File: config.mk
export PLATFORM = ihp-sg13g2
export DESIGN_NAME = gb_io_arbiter
export DESIGN_NICKNAME = d
export VERILOG_FILES = /design/src/rtl/gb_io_pkg.sv /design/src/rtl/gb_io_arbiter_rr.sv /design/src/rtl/gb_io_arbiter.sv
export SDC_FILE = /design/constraint.sdc
export NUM_CORES = 1
export LEC_CHECK = 0
export BUFFER_PORTS_ARGS = -buffer_cell sg13g2_buf_2
export CORE_ASPECT_RATIO = 0.9
export CORE_MARGIN = 20
export CORE_UTILIZATION = 45
export CTS_BUF_LIST = sg13g2_buf_8
export CTS_CLUSTER_DIAMETER = 50
export DETAILED_ROUTE_END_ITERATION = 16
export GPL_ROUTABILITY_DRIVEN = 0
export PLACE_DENSITY_LB_ADDON = 0.05
export SLEW_MARGIN = 40
export SYNTH_ARGS = -nofsm -noshare
export SYNTH_HDL_FRONTEND = slang
export SYNTH_HIERARCHICAL = 1
export SYNTH_SLANG_ARGS = --single-unit
File: constraint.sdc
create_clock -name clk -period 4.5 [get_ports clk]
set_input_delay 0.9 -clock clk [delete_from_list [all_inputs] [get_ports clk]]
set_output_delay 0.9 -clock clk [all_outputs]
set_load 0.02 [all_outputs]
File: src/rtl/gb_io_pkg.sv
// Shared definitions for the GB I/O pad arbiter: FSM state encoding and
// the default pad read latency.
package gb_io_pkg;

    typedef enum logic [2:0] {
        IDLE,
        DRIVE,
        TURN,
        WAIT_RD,
        DONE
    } state_t;

    localparam int RD_LAT_DEFAULT = 2;

endpackage

File: src/rtl/gb_io_arbiter_rr.sv
// Round-robin selector: picks the lowest requesting index at or after ptr,
// wrapping modulo N_REQ. Purely combinational.
module rr_arbiter #(
    parameter int N_REQ = 4,
    parameter int IW    = 2
) (
    input  logic [N_REQ-1:0] req,
    input  logic [IW-1:0]    ptr,
    output logic [N_REQ-1:0] grant,
    output logic [IW-1:0]    idx,
    output logic             valid
);

    localparam int CW = IW + 1;

    logic [CW-1:0] cand [N_REQ];

    // cand[k] is the requester examined k places after ptr, already wrapped
    generate
        for (genvar gi = 0; gi < N_REQ; gi++) begin : g_cand
            logic [CW-1:0] sum;
            assign sum       = {1'b0, ptr} + CW'(gi);
            assign cand[gi]  = (sum >= CW'(N_REQ)) ? (sum - CW'(N_REQ)) : sum;
        end
    endgenerate

    always_comb begin
        grant = '0;
        idx   = '0;
        valid = 1'b0;
        for (int k = 0; k < N_REQ; k++) begin
            if (!valid && req[cand[k][IW-1:0]]) begin
                valid                    = 1'b1;
                idx                      = cand[k][IW-1:0];
                grant[cand[k][IW-1:0]]   = 1'b1;
            end
        end
    end

endmodule

File: src/rtl/gb_io_arbiter.sv
// Arbitrates N_REQ requesters onto one DDR-style I/O pad pair: writes drive
// one cycle then turn around, reads clock the pad and capture din after RD_LAT.
module gb_io_arbiter
    import gb_io_pkg::*;
#(
    parameter int N_REQ  = 4,
    parameter int RD_LAT = RD_LAT_DEFAULT
) (
    input  logic                  clk,
    input  logic                  rst,
    input  logic [N_REQ-1:0]      req,
    input  logic [N_REQ-1:0]      we,
    input  logic [16*N_REQ-1:0]   wdata,
    output logic [N_REQ-1:0]      gnt,
    output logic [N_REQ-1:0]      done,
    output logic [15:0]           rdata,
    output logic                  oen,
    output logic [7:0]            dout_0,
    output logic [7:0]            dout_1,
    output logic                  clk_en,
    output logic                  latch_in,
    input  logic [7:0]            din_0,
    input  logic [7:0]            din_1,
    output logic                  busy
);

    localparam int            IW       = (N_REQ > 1) ? $clog2(N_REQ) : 1;
    localparam logic [IW-1:0] LAST_IDX = IW'(N_REQ - 1);
    localparam logic [3:0]    LAST_CNT = 4'(RD_LAT);

    state_t             state_reg;
    logic [IW-1:0]      rr_ptr_reg;
    logic [IW-1:0]      idx_reg;
    logic [3:0]         cnt_reg;
    logic [3:0]         cnt_next;
    logic [N_REQ-1:0]   done_reg;
    logic [15:0]        rdata_reg;
    logic               oen_reg;
    logic               clk_en_reg;
    logic               latch_in_reg;
    logic               busy_reg;
    logic [7:0]         dout_0_reg;
    logic [7:0]         dout_1_reg;

    logic [N_REQ-1:0]   arb_grant;
    logic [IW-1:0]      arb_idx;
    logic               arb_valid;
    logic               grant_go;
    logic [15:0]        wdata_arr [N_REQ];
    logic [15:0]        win_wdata;
    logic [N_REQ-1:0]   idx_onehot;

    generate
        for (genvar gi = 0; gi < N_REQ; gi++) begin : g_wdata
            assign wdata_arr[gi] = wdata[gi*16 +: 16];
        end
    endgenerate

    rr_arbiter #(
        .N_REQ (N_REQ),
        .IW    (IW)
    ) u_rr (
        .req   (req),
        .ptr   (rr_ptr_reg),
        .grant (arb_grant),
        .idx   (arb_idx),
        .valid (arb_valid)
    );

    // The grant is decided and shown in the IDLE cycle itself so the pad
    // phase starts on the very next cycle.
    assign grant_go   = (state_reg == IDLE) && arb_valid && !rst;
    assign gnt        = grant_go ? arb_grant : '0;
    assign win_wdata  = wdata_arr[arb_idx];
    assign cnt_next   = cnt_reg + 4'd1;
    assign idx_onehot = {{(N_REQ-1){1'b0}}, 1'b1} << idx_reg;

    always_ff @(posedge clk) begin
        if (rst) begin
            state_reg    <= IDLE;
            rr_ptr_reg   <= '0;
            idx_reg      <= '0;
            cnt_reg      <= '0;
            done_reg     <= '0;
            rdata_reg    <= '0;
            oen_reg      <= 1'b0;
            clk_en_reg   <= 1'b0;
            latch_in_reg <= 1'b1;
            busy_reg     <= 1'b0;
            dout_0_reg   <= '0;
            dout_1_reg   <= '0;
        end else begin
            done_reg <= '0;
            unique case (state_reg)
                IDLE: begin
                    if (grant_go) begin
                        idx_reg      <= arb_idx;
                        rr_ptr_reg   <= (arb_idx == LAST_IDX) ? '0 : arb_idx + 1'b1;
                        latch_in_reg <= 1'b0;
                        busy_reg     <= 1'b1;
                        clk_en_reg   <= 1'b1;
                        if (we[arb_idx]) begin
                            state_reg  <= DRIVE;
                            oen_reg    <= 1'b1;
                            dout_0_reg <= win_wdata[7:0];
                            dout_1_reg <= win_wdata[15:8];
                        end else begin
                            state_reg <= WAIT_RD;
                            cnt_reg   <= '0;
                        end
                    end
                end
                DRIVE: begin
                    state_reg  <= TURN;
                    oen_reg    <= 1'b0;
                    clk_en_reg <= 1'b0;
                end
                TURN: begin
                    state_reg    <= DONE;
                    done_reg     <= idx_onehot;
                    latch_in_reg <= 1'b1;
                end
                WAIT_RD: begin
                    // Clock enable covers RD_LAT cycles; the extra cycle
                    // after it is where din is valid and gets captured.
                    if (cnt_reg == LAST_CNT) begin
                        state_reg    <= DONE;
                        rdata_reg    <= {din_1, din_0};
                        done_reg     <= idx_onehot;
                        latch_in_reg <= 1'b1;
                    end else begin
                        cnt_reg    <= cnt_next;
                        clk_en_reg <= (cnt_next < LAST_CNT);
                    end
                end
                DONE: begin
                    state_reg <= IDLE;
                    busy_reg  <= 1'b0;
                end
                default: state_reg <= IDLE;
            endcase
        end
    end

    assign done     = done_reg;
    assign rdata    = rdata_reg;
    assign oen      = oen_reg;
    assign clk_en   = clk_en_reg;
    assign latch_in = latch_in_reg;
    assign busy     = busy_reg;
    assign dout_0   = dout_0_reg;
    assign dout_1   = dout_1_reg;

endmodule

==> results of run 1 <==
routing by layer:
metal | share of wire | track usage | vias to the layer above
Metal3 | 0.44 | 0.122 | 40
Metal1 | - | - | 1483
Metal5 | 0.0013 | 0 | -
Metal4 | 0.012 | 0 | 8
Metal2 | 0.54 | 0.199 | 1225
critical path, stage by stage:
cell and delay, ns:
buf_2 0.09, or4_1 0.16, nand2b_1 0.12, nor4_2 0.28, and2_1 0.16, buf_2 0.10
layout make-up:
cell class	instances	area [µm²]
fillers	613	4210
flip-flops and latches	51	2500
multi-input cells	218	2440
repair buffers	156	1370
tie cells	51	370
clock buffers	9	212
inverters	18	98.0
clock inverters	5	27.2
cells in the final DEF (no fill, tap or decap), drive strengths merged:
cell	Yosys	routed
buf	20	165
nand2	74	74
dfrbpq	51	51
tiehi	1	51
a21oi	47	47
inv	18	23
mux4	17	17
nor3	11	11
nand2b	9	9
o21ai	9	9
nor2b	8	8
nor2	8	8
a221oi	8	8
and2	5	5
nand4	5	5
nor4	4	4
nand3b	3	3
nand3	3	3
and4	2	2
and3	1	1
a22oi	1	1
xor2	1	1
a21o	1	1
or4	1	1
kinds of logic (layout without fill, tap and decap cells):
kind of cell | Yosys count | after routing
XOR/XNOR | 1 | 1
other | 1 | 51
buffers and inverters | 38 | 188
multiplexers | 17 | 17
flip-flops | 51 | 51
AND/OR/NAND/NOR | 134 | 134
AO/OA/AOI/OAI | 66 | 66
how the worst max path moves through the flow:
stage,endpoint,slack [ns],cells past startpoint
5_1_grt,gnt[2],1.69,6
4_1_cts,gnt[1],1.79,6
6_report,gnt[0],1.78,6
3_3_place_gp,gnt[1],1.86,6
2_1_floorplan,gnt[0],2.10,4
3_5_place_dp,gnt[1],1.80,6
per-stage QoR:
stage	cells	total power, mW
6_report	508	1.22
5_1_grt	508	1.26
4_1_cts	508	1.22
3_5_place_dp	494	0.954
3_3_place_gp	494	0.951
2_1_floorplan	358	0.883
cell usage after synthesis:
| library cell | n | area [µm²] |
|---|---|---|
| or4_1 | 1 | 14.5 |
| and4_1 | 2 | 29.0 |
| nand4_1 | 5 | 54.4 |
| nand3b_1 | 3 | 38.1 |
| o21ai_1 | 9 | 81.6 |
| and3_1 | 1 | 12.7 |
| a22oi_1 | 1 | 10.8 |
| a21oi_1 | 47 | 426 |
| buf_2 | 5 | 45.4 |
| buf_1 | 7 | 50.8 |
| buf_4 | 3 | 43.5 |
| nor4_2 | 1 | 21.8 |
| inv_1 | 18 | 98.0 |
| nor3_1 | 10 | 90.7 |
| nor3_2 | 1 | 16.3 |
| xor2_1 | 1 | 14.5 |
| nand2b_1 | 9 | 81.6 |
| dfrbpq_1 | 51 | 2500 |
| tiehi | 1 | 7.26 |
| nand3_1 | 3 | 27.2 |
| nor2_1 | 8 | 58.1 |
| nand2_1 | 74 | 537 |
| a21o_1 | 1 | 12.7 |
| and2_1 | 5 | 45.4 |
| nor4_1 | 3 | 32.7 |
| a221oi_1 | 8 | 116 |
| buf_8 | 5 | 118 |
| mux4_1 | 17 | 648 |
| nor2b_1 | 8 | 72.6 |
power by group:
group	internal (mW)	total, mW	switching (mW)
Combinational	0.137	0.273	0.136
Clock	0.151	0.266	0.116
Sequential	0.659	0.677	0.0173
==> summary.txt, run 1 <==
Floorplan
  • Starting density of the core: 0.472
  • Die W: 154 µm
  • Io pins: 134
  • Core ar.: 11200 µm²
  • Height of the die: 143 µm
  • # Taps: 0
  • Placement Rows: 26
  • Die area: 22100 µm²

Worst setup path
  • Worst R2R Path Depth: 8
  • Crit path DAT: 1.82 ns
  • Worst Path Max Fanout: 8
  • R2r startpoint: rr_ptr_reg[0]$_SDFFE_PP0P_
  • CP Data Required Time: 3.60 ns
  • Element type at the critical path start: primary input
  • Setup Crit Path Kind: in -> out
  • Critical path origin: req[1]
  • R2R setup slack: 2.61 ns
  • Crit end category: output pin
  • Worst r2r dst: dout_1[5]$_SDFFE_PP0P_

GRT
  • Largest net degree at the start of global routing: 9
  • Grt ovf: 0
  • Initial antenna violation count: 0
  • First-pass GRT wire length: 18.9 mm
  • Gr usage total: 0.0776
  • Vias in the first global route: 2827

Clock network
  • CTS Hold Bufs: 0
  • Post-CTS sizing: 0
  • CTS clk-pin slew, worst paths: 0.03 ns
  • Post-CTS setup buffer count: 0
  • CTS tree: done
  • # H-tree levels: 3
  • Cts bufs inserted: 9
  • Clock Latency Late Sink: 0.18 ns
  • CTS max path bufs: 2
  • CTS sink count: 51
  • Clock tree root buffer cell: buf_8

Timing
  • FMAX: 0.368 GHz
  • Slew HR: 0.843
  • Clk_skew: 0.00187 ns
  • Final Hold Fails: 0
  • WHS: 0.292 ns
  • Post-layout minimum cycle time: 2.72 ns
  • Least-Margin Pin Slew: 0.393 ns
  • RSZ-0062 raised after global routing: false
  • Worst Slack Setup Final: 1.78 ns
  • Slew Limit Fails: 0
  • Max-fanout violation count: 0
  • Setup Viol. Count Final: 0
  • Setup TNS: 0 ns
  • Final period utilization: 0.604

Run
  • Maxcap violations: 0

Routing
  • Metal3 Wirelength: 5.59 mm
  • Vias/cell: 5.43
  • Total vias in the final route: 2756
  • DR WL Metal4: 155 µm
  • ANT nets after route: 0
  • Drt first-iter violations: 157
  • Number of detailed-route iterations in the first pass: 4
  • Metal2 Wirelength: 6.89 mm
  • Final WL: 12.6 mm
  • Number of remaining DRC errors: 0
  • DR WL/cell: 24.9 µm

Placement
  • IO buf count: 133
  • Placement Cell Area: 6780 µm²
  • DP Worst Slack: 1.80 ns
  • Post-DP HPWL: 10.5 mm

Power
  • Pwr dens: 173 nW/µm²
  • VDD IR max: 2.05 mV
  • Static Leak: 295 nW

Cells and area
  • Inserted Diodes: 0
  • Max reg flops: 16
  • Layout cell share with drive strength beyond 1: 0.283
  • Final core occ: 0.625
  • Fin nets: 595
  • Design area: 7020 µm²
  • Area delta synth->final: 32.4%

Logic synthesis
  • Unique masters post-synth: 29
  • XOR/XNOR share of the synthesized area: 0.00274
  • Post-Synthesis Cells: 308
  • Register area share after synthesis: 0.471
  • Synthesized-area fraction occupied by ao, oa, aoi and oai cells: 0.122
  • Post-synthesis mux area share: 0.122
  • Synth warnings: 4
  • Mapped cell area: 5300 µm²
  • Largest family of logic cells by synthesized area: simple AND/OR/NAND/NOR gates
  • Yosys reg bits: 51
  • Area fraction in and, or, nand and nor cells after synthesis: 0.213
  • Average instance area after synthesis: 17.2 µm²

Min path
  • Source of the worst hold timing path: idx_reg[1]$_SDFFE_PP0P_
  • Worst hold path type: reg -> reg
  • Hold Path End: done[0]$_SDFF_PP0_
  • Hold Path Depth: 1

Status
  • Status: finished clean
Power figures use the tool's default switching activity.
==> run 2, diff against run 1 <==
clock period = 2.5 ns   (was 4.5 ns; I/O delays follow)
==> run 2 against run 1 <==
Against the previous run:
- worst setup slack lost 1.3 ns
- routed wire length is 2.1% higher
- combinational power up 80%
- critical endpoint is now gnt[3]
==> summary.txt, run 2 (synthesis gave the netlist of run 1 again) <==
Status
  • Status: finished clean

Min path
  • Worst hold path type: reg -> reg

Floorplan
  • Core ar.: 11200 µm² (unchanged)
  • Height of the die: 143 µm (unchanged)
  • # Taps: 0 (unchanged)
  • Starting density of the core: 0.472 (unchanged)
  • Die area: 22100 µm² (unchanged)
  • Io pins: 134 (unchanged)
  • Die W: 154 µm (unchanged)
  • Placement Rows: 26 (unchanged)

Routing
  • Number of remaining DRC errors: 0 (unchanged)
  • Total vias in the final route: 2761 (+0.18%)
  • Drt first-iter violations: 183 (+17%)
  • Vias/cell: 5.42 (about the same)
  • Final WL: 12.9 mm (+2.1%)
  • Number of detailed-route iterations in the first pass: 4 (unchanged)
  • ANT nets after route: 0 (unchanged)
  • DR WL/cell: 25.4 µm (+1.9%)

Cells and area
  • Inserted Diodes: 0 (unchanged)
  • Storage cell area: 2500 µm² (unchanged)
  • Fill cells: 603 (-1.6%)
  • Multi-input gate area: 2440 µm² (unchanged)
  • Final core occ: 0.626 (+0.000808)
  • Area delta synth->final: 32.6%
  • Most frequent cells in the layout: buf_2, nand2_1, dfrbpq_1, tiehi, a21oi_1
  • Fin nets: 596 (+0.17%)
  • Layout cell share with drive strength beyond 1: 0.285 (+0.00141)
  • Commonest non-fill, non-tap cell in the layout: buf_2
  • Max reg flops: 16 (unchanged)

Timing
  • Least-Margin Pin Slew: 0.383 ns (-0.00975 ns)
  • Max-fanout violation count: 0 (unchanged)
  • RSZ-0062 raised after global routing: false
  • Slew HR: 0.847 (+0.00389)
  • FMAX: 0.495 GHz
  • Setup Viol. Count Final: 0 (unchanged)
  • Final Hold Fails: 0 (unchanged)
  • Clk_skew: 0.00281 ns (+0.000940 ns)
  • Final period utilization: 0.808
  • Slew Limit Fails: 0 (unchanged)
  • Setup TNS: 0 ns (unchanged)
  • Post-layout minimum cycle time: 2.02 ns

GRT
  • Gr usage total: 0.0793 (+0.00174)
  • Largest net degree at the start of global routing: 9 (unchanged)
  • First-pass GRT wire length: 19.3 mm (+2.3%)
  • Vias in the first global route: 2865 (+1.3%)
  • Initial antenna violation count: 0 (unchanged)
  • Grt ovf: 0 (unchanged)

Power
  • Static Leak: 298 nW (+1.0%)
  • Pwr dens: 311 nW/µm² (+80%)
  • VDD IR max: 4.15 mV (+100%)

Clock network
  • Cts bufs inserted: 9 (unchanged)
  • Clock Latency Late Sink: 0.17 ns (about the same)
  • CTS clk-pin slew, worst paths: 0.03 ns (about the same)
  • CTS max path bufs: 2 (unchanged)
  • CTS Hold Bufs: 0 (unchanged)
  • Clock tree root buffer cell: buf_8
  • CTS tree: done
  • CTS sink count: 51 (unchanged)
  • Post-CTS sizing: 0 (unchanged)
  • Post-CTS setup buffer count: 0 (unchanged)
  • # H-tree levels: 3 (unchanged)

Worst setup path
  • Element type at the critical path start: primary input
  • Worst Path Max Fanout: 8 (unchanged)
  • CP Data Required Time: 2.00 ns (-1.60 ns)
  • Setup Crit Path Kind: in -> out
  • Crit end category: output pin
  • Crit path DAT: 1.52 ns (-0.30 ns)

Placement
  • IO buf count: 133 (unchanged)
  • Post-DP HPWL: 10.8 mm (+3.1%)

Run
  • Maxcap violations: 0 (unchanged)
-- run 2: worst paths after layout --
| check | cells after the start | slack, ns | from | end |
|---|---|---|---|---|
| worst max-delay path | 6 | 0.48 | req[1] | gnt[3] |
| worst min register to register | 1 | 0.29 | idx_reg[0]$_SDFFE_PP0P_ | done[0]$_SDFF_PP0_ |
| worst min-delay path | 1 | 0.29 | idx_reg[0]$_SDFFE_PP0P_ | done[0]$_SDFF_PP0_ |
| worst max register to register | 8 | 0.66 | rr_ptr_reg[1]$_SDFFE_PP0P_ | dout_1[6]$_SDFFE_PP0P_ |
-- run 2: stage by stage --
step / instances / instance area, µm² / worst slack (ns) / power (mW) / hold slack, ns
detailed placement: 495 / 6790 / 0.292 / 1.72 / 0.281
global placement: 495 / 6790 / 0.398 / 1.71 / 0.278
floorplan: 358 / 5670 / 0.865 / 1.59 / 0.262
CTS: 509 / 7030 / 0.485 / 2.20 / 0.289
global route: 509 / 7030 / 0.372 / 2.27 / 0.305
finish: 509 / 7030 / 0.481 / 2.19 / 0.291
-- run 2: critical path: stages --
cell and delay, ns:
buf_2 0.09, or4_1 0.18, nand2b_1 0.14, nor4_2 0.33
and2_1 0.17, buf_2 0.10
-- run 2: where the power goes --
group	switching [mW]	internal, mW
sequential	0.0303	1.19
clock	0.207	0.271
combinational	0.244	0.247
total	0.481	1.70
-- run 2: cell type report --
type / count / area share
flip-flops and latches: 51 / 0.355
repair buffers: 157 / 0.197
clock buffers: 9 / 0.0302
multi-input cells: 218 / 0.347
inverters: 18 / 0.0139
tie cells: 51 / 0.0526
clock inverters: 5 / 0.00387
-- run 2: layer usage --
| layer | GRT usage | up-vias | routed length (µm) |
|---|---|---|---|
| Metal1 | - | 1487 | - |
| Metal5 | 0 | - | 3 |
| Metal4 | 0.00107 | 2 | 385 |
| Metal2 | 0.194 | 1213 | 6500 |
| Metal3 | 0.131 | 59 | 6020 |
==> run 3, diff against run 2 <==
ABC_AREA = 1   (was unset)
clock period = 1.85 ns   (was 2.5 ns; I/O delays follow)
==> run 3 against run 2 <==
Against the previous run:
- synthesized cell count increased by 53%
- cell count rose by 40%
- sequential share of layout area decreased by 5.0 points
- critical path depth up 3
- total power up 150%
- via count grew 28%
- synthesized area is 14% higher
- routed wire length grew 8.9%
- clock power is 31% higher
- hold slack lost 0.0074 ns
- core utilization up 0.93 points
- worst setup slack worse by 0.39 ns
- largest power group is now combinational cells
==> summary.txt, run 3 <==
Cells and area
  • Fin nets: 801 (+34%)
  • Storage cell area: 2500 µm² (about the same)
  • Area delta synth->final: 35.9%
  • Fill cells: 776 (+29%)
  • Commonest non-fill, non-tap cell in the layout: buf_2
  • Max reg flops: 16 (unchanged)
  • Design area: 8200 µm² (+17%)
  • Most frequent cells in the layout: buf_2, nand2_1, inv_1
  • Inserted Diodes: 0 (unchanged)
  • Layout cell share with drive strength beyond 1: 0.286 (+0.000842)
  • Multi-input gate area: 2850 µm² (+17%)
  • Post-route insts no fill: 714 (+40%)

Clock network
  • CTS sink count: 51 (unchanged)
  • Clock Latency Late Sink: 0.17 ns (about the same)
  • Cts bufs inserted: 9 (unchanged)
  • # H-tree levels: 3 (unchanged)
  • Clock tree root buffer cell: buf_8
  • CTS clk-pin slew, worst paths: 0.03 ns (about the same)
  • CTS tree: done
  • CTS max path bufs: 2 (unchanged)

Routing
  • Vias/cell: 4.96 (-8.5%)
  • Metal3 Wirelength: 6.50 mm (+7.9%)
  • Number of detailed-route iterations in the first pass: 4 (unchanged)
  • Final WL: 14.1 mm (+8.9%)
  • DR WL Metal4: 217 µm (-44%)
  • Number of remaining DRC errors: 0 (unchanged)
  • Metal2 Wirelength: 7.35 mm (+13%)
  • ANT nets after route: 0 (unchanged)
  • DR WL/cell: 19.7 µm (-22%)
  • Total vias in the final route: 3545 (+28%)
  • Drt first-iter violations: 126 (-31%)

Logic synthesis
  • Biggest area consumer among synthesized cells: dfrbpq_1
  • Yosys reg bits: 51 (unchanged)
  • Unique masters post-synth: 25 (-14%)
  • Register area share after synthesis: 0.414 (-0.0572)
  • Synth area leaders: dfrbpq_1, nand2_1, o21ai_1
  • Yosys top cell area share: 0.414 (-0.0572)
  • Predominant post-synthesis flop cell: dfrbpq_1
  • Top cells by count, synth: nand2_1, inv_1, o21ai_1, dfrbpq_1, a21oi_1
  • Post-Synthesis Cells: 470 (+53%)
  • Synth warnings: 4 (unchanged)
  • Average instance area after synthesis: 12.8 µm² (-25%)
  • Mapped cell area: 6040 µm² (+14%)
  • Most frequent cell after synthesis: nand2_1

GRT
  • First-pass GRT wire length: 21.7 mm (+12%)
  • Initial antenna violation count: 0 (unchanged)
  • Largest net degree at the start of global routing: 9 (unchanged)
  • Vias in the first global route: 3631 (+27%)
  • Gr usage total: 0.0786 (-0.000708)
  • Grt ovf: 0 (unchanged)

Worst setup path
  • Worst Path Max Fanout: 8 (unchanged)
  • Cell chain of the critical path: xnor2_1 > o21ai_1 > buf_1 > nor3_2 > buf_2 > nand3_1 > nand2_1 > nor2b_1 > buf_2
  • CP Data Required Time: 1.48 ns (-0.52 ns)
  • Critical Path Max Stage Delay: 0.25 ns (-0.08 ns)
  • Element type at the critical path start: flop
  • Crit path DAT: 1.39 ns (-0.13 ns)
  • Crit end category: output pin
  • Most frequent CP cell: buf_2
  • Setup Crit Path Kind: reg -> out
  • CP max-delay cell: dfrbpq_2

Placement
  • DP Worst Slack: -0.118 ns (-0.409 ns)
  • IO buf count: 133 (unchanged)
  • Dpl cells: 684 (+38%)
  • Post-DP HPWL: 11.9 mm (+9.6%)
  • Placement Cell Area: 7760 µm² (+14%)

Timing
  • Post-layout minimum cycle time: 1.76 ns
  • Clk_skew: 0.00327 ns (+0.000462 ns)
  • Final period utilization: 0.950
  • Final Hold Fails: 0 (unchanged)
  • Max-fanout violation count: 0 (unchanged)
  • Least-Margin Pin Slew: 0.235 ns (-0.148 ns)
  • Setup Viol. Count Final: 0 (unchanged)
  • FMAX: 0.569 GHz
  • Worst Slack Setup Final: 0.0927 ns (-0.388 ns)
  • Slew HR: 0.906 (+0.0590)
  • Slew Limit Fails: 0 (unchanged)
  • RSZ-0062 raised after global routing: true

Power
  • NetSw: 1.96 mW (+310%)
  • Clk pwr share: 0.117 (-0.102)
  • Switching part of the total power: 0.364 (+0.144)
  • Part of the power in combinational logic: 0.537 (+0.312)
  • Cell-internal power: 3.41 mW (+100%)
  • VDD IR max: 11.8 mV (+180%)
  • Share of power burned in registers: 0.346 (-0.211)
  • Pwr dens: 655 nW/µm² (+110%)
  • Static Leak: 328 nW (+9.9%)

Floorplan
  • Core ar.: 12900 µm² (+15%)
  • Die W: 162 µm (+5.0%)
  • # Taps: 0 (unchanged)
  • Io pins: 134 (unchanged)
  • Height of the die: 150 µm (+4.8%)
  • Starting density of the core: 0.468 (-0.00456)
  • Placement Rows: 28 (+7.7%)
  • Die area: 24300 µm² (+10%)

Run
  • Maxcap violations: 0 (unchanged)

Status
  • Status: finished clean

Min path
  • Worst hold path type: reg -> reg
==> run 3: cell types whose count changed after synthesis, sizes merged, moves of 15 or more <==
cell | before | now
a22oi | 1 | 16
inv | 18 | 71
mux4 | 17 | 0
nand2 | 74 | 102
nand3 | 3 | 20
nor2 | 8 | 30
nor2b | 8 | 25
o21ai | 9 | 54
==> run 3: cell type report <==
| type | instances | share of cell area |
|---|---|---|
| Clock buffer | 9 | 0.0259 |
| Multi-Input combinational cell | 322 | 0.347 |
| Tie cell | 51 | 0.0451 |
| Timing Repair Buffer | 205 | 0.222 |
| Inverter | 71 | 0.0513 |
| Clock inverter | 5 | 0.00332 |
| Sequential cell | 51 | 0.305 |
==> run 3: final timing paths <==
kind,endpoint,depth (start not counted),start,slack [ns]
hold / removal,rdata[9]$_SDFFE_PP0P_,2,rdata[9]$_SDFFE_PP0P_,0.28
setup reg to reg,dout_1[1]$_SDFFE_PP0P_,16,rr_ptr_reg[0]$_SDFFE_PP0P_,0.10
hold reg to reg,rdata[9]$_SDFFE_PP0P_,2,rdata[9]$_SDFFE_PP0P_,0.28
setup / recovery,gnt[2],9,rr_ptr_reg[0]$_SDFFE_PP0P_,0.09
==> run 3: stage by stage <==
stage | util | TNS [ns] | hold slack [ns] | power, mW
3_3_place_gp | 0.601 | 0 | 0.274 | 4.46
4_1_cts | 0.620 | 0 | 0.288 | 5.16
5_1_grt | 0.636 | -0.478 | 0.299 | 5.77
2_1_floorplan | - | 0 | 0.262 | 3.78
6_report | 0.636 | 0 | 0.283 | 5.37
3_5_place_dp | 0.601 | -1.62 | 0.279 | 4.51
==> run 3: layer usage <==
layer   global-route usage  vias to the layer above  share of wire
Metal3               0.131                       49           0.46
Metal5                   0                        -       0.000071
Metal1                   -                     1971              -
Metal2               0.190                     1523           0.52
Metal4                   0                        2          0.015
==> run 3: critical path: cells and delay by family (launching register included) <==
family,cells,cell delay (ns)
simple gates,4,0.28
xor+xnor,1,0.22
flops,1,0.25
compound gates,1,0.15
buf+inv,3,0.31
==> run 3: cells by family after synthesis <==
logic type / count (synthesis) / synth area share
AND/OR/NAND/NOR: 207 / 0.287
AO/OA/AOI/OAI: 113 / 0.175
buffers and inverters: 96 / 0.118
flip-flops: 51 / 0.414
XOR/XNOR: 2 / 0.00481
other: 1 / 0.00120
==> run 3: power by group through the flow <==
stage / Clock, mW / Combinational (mW) / Sequential (mW)
after floorplan: 0 / 1.87 / 1.91
after global placement: 0 / 2.59 / 1.87
after detailed placement: 0 / 2.64 / 1.87
after CTS: 0.650 / 2.65 / 1.86
after global routing: 0.693 / 3.20 / 1.88
final: 0.628 / 2.88 / 1.86
==> run 3: timing repair <==
item | 4_1_cts | 5_1_grt
hold buffers | 0 | 0
gates cloned | 0 | 0
setup endpoints to repair | 18 | 25
gates resized for setup | 1 | 25
pin swaps | 1 | 8
setup buffers | 0 | 16
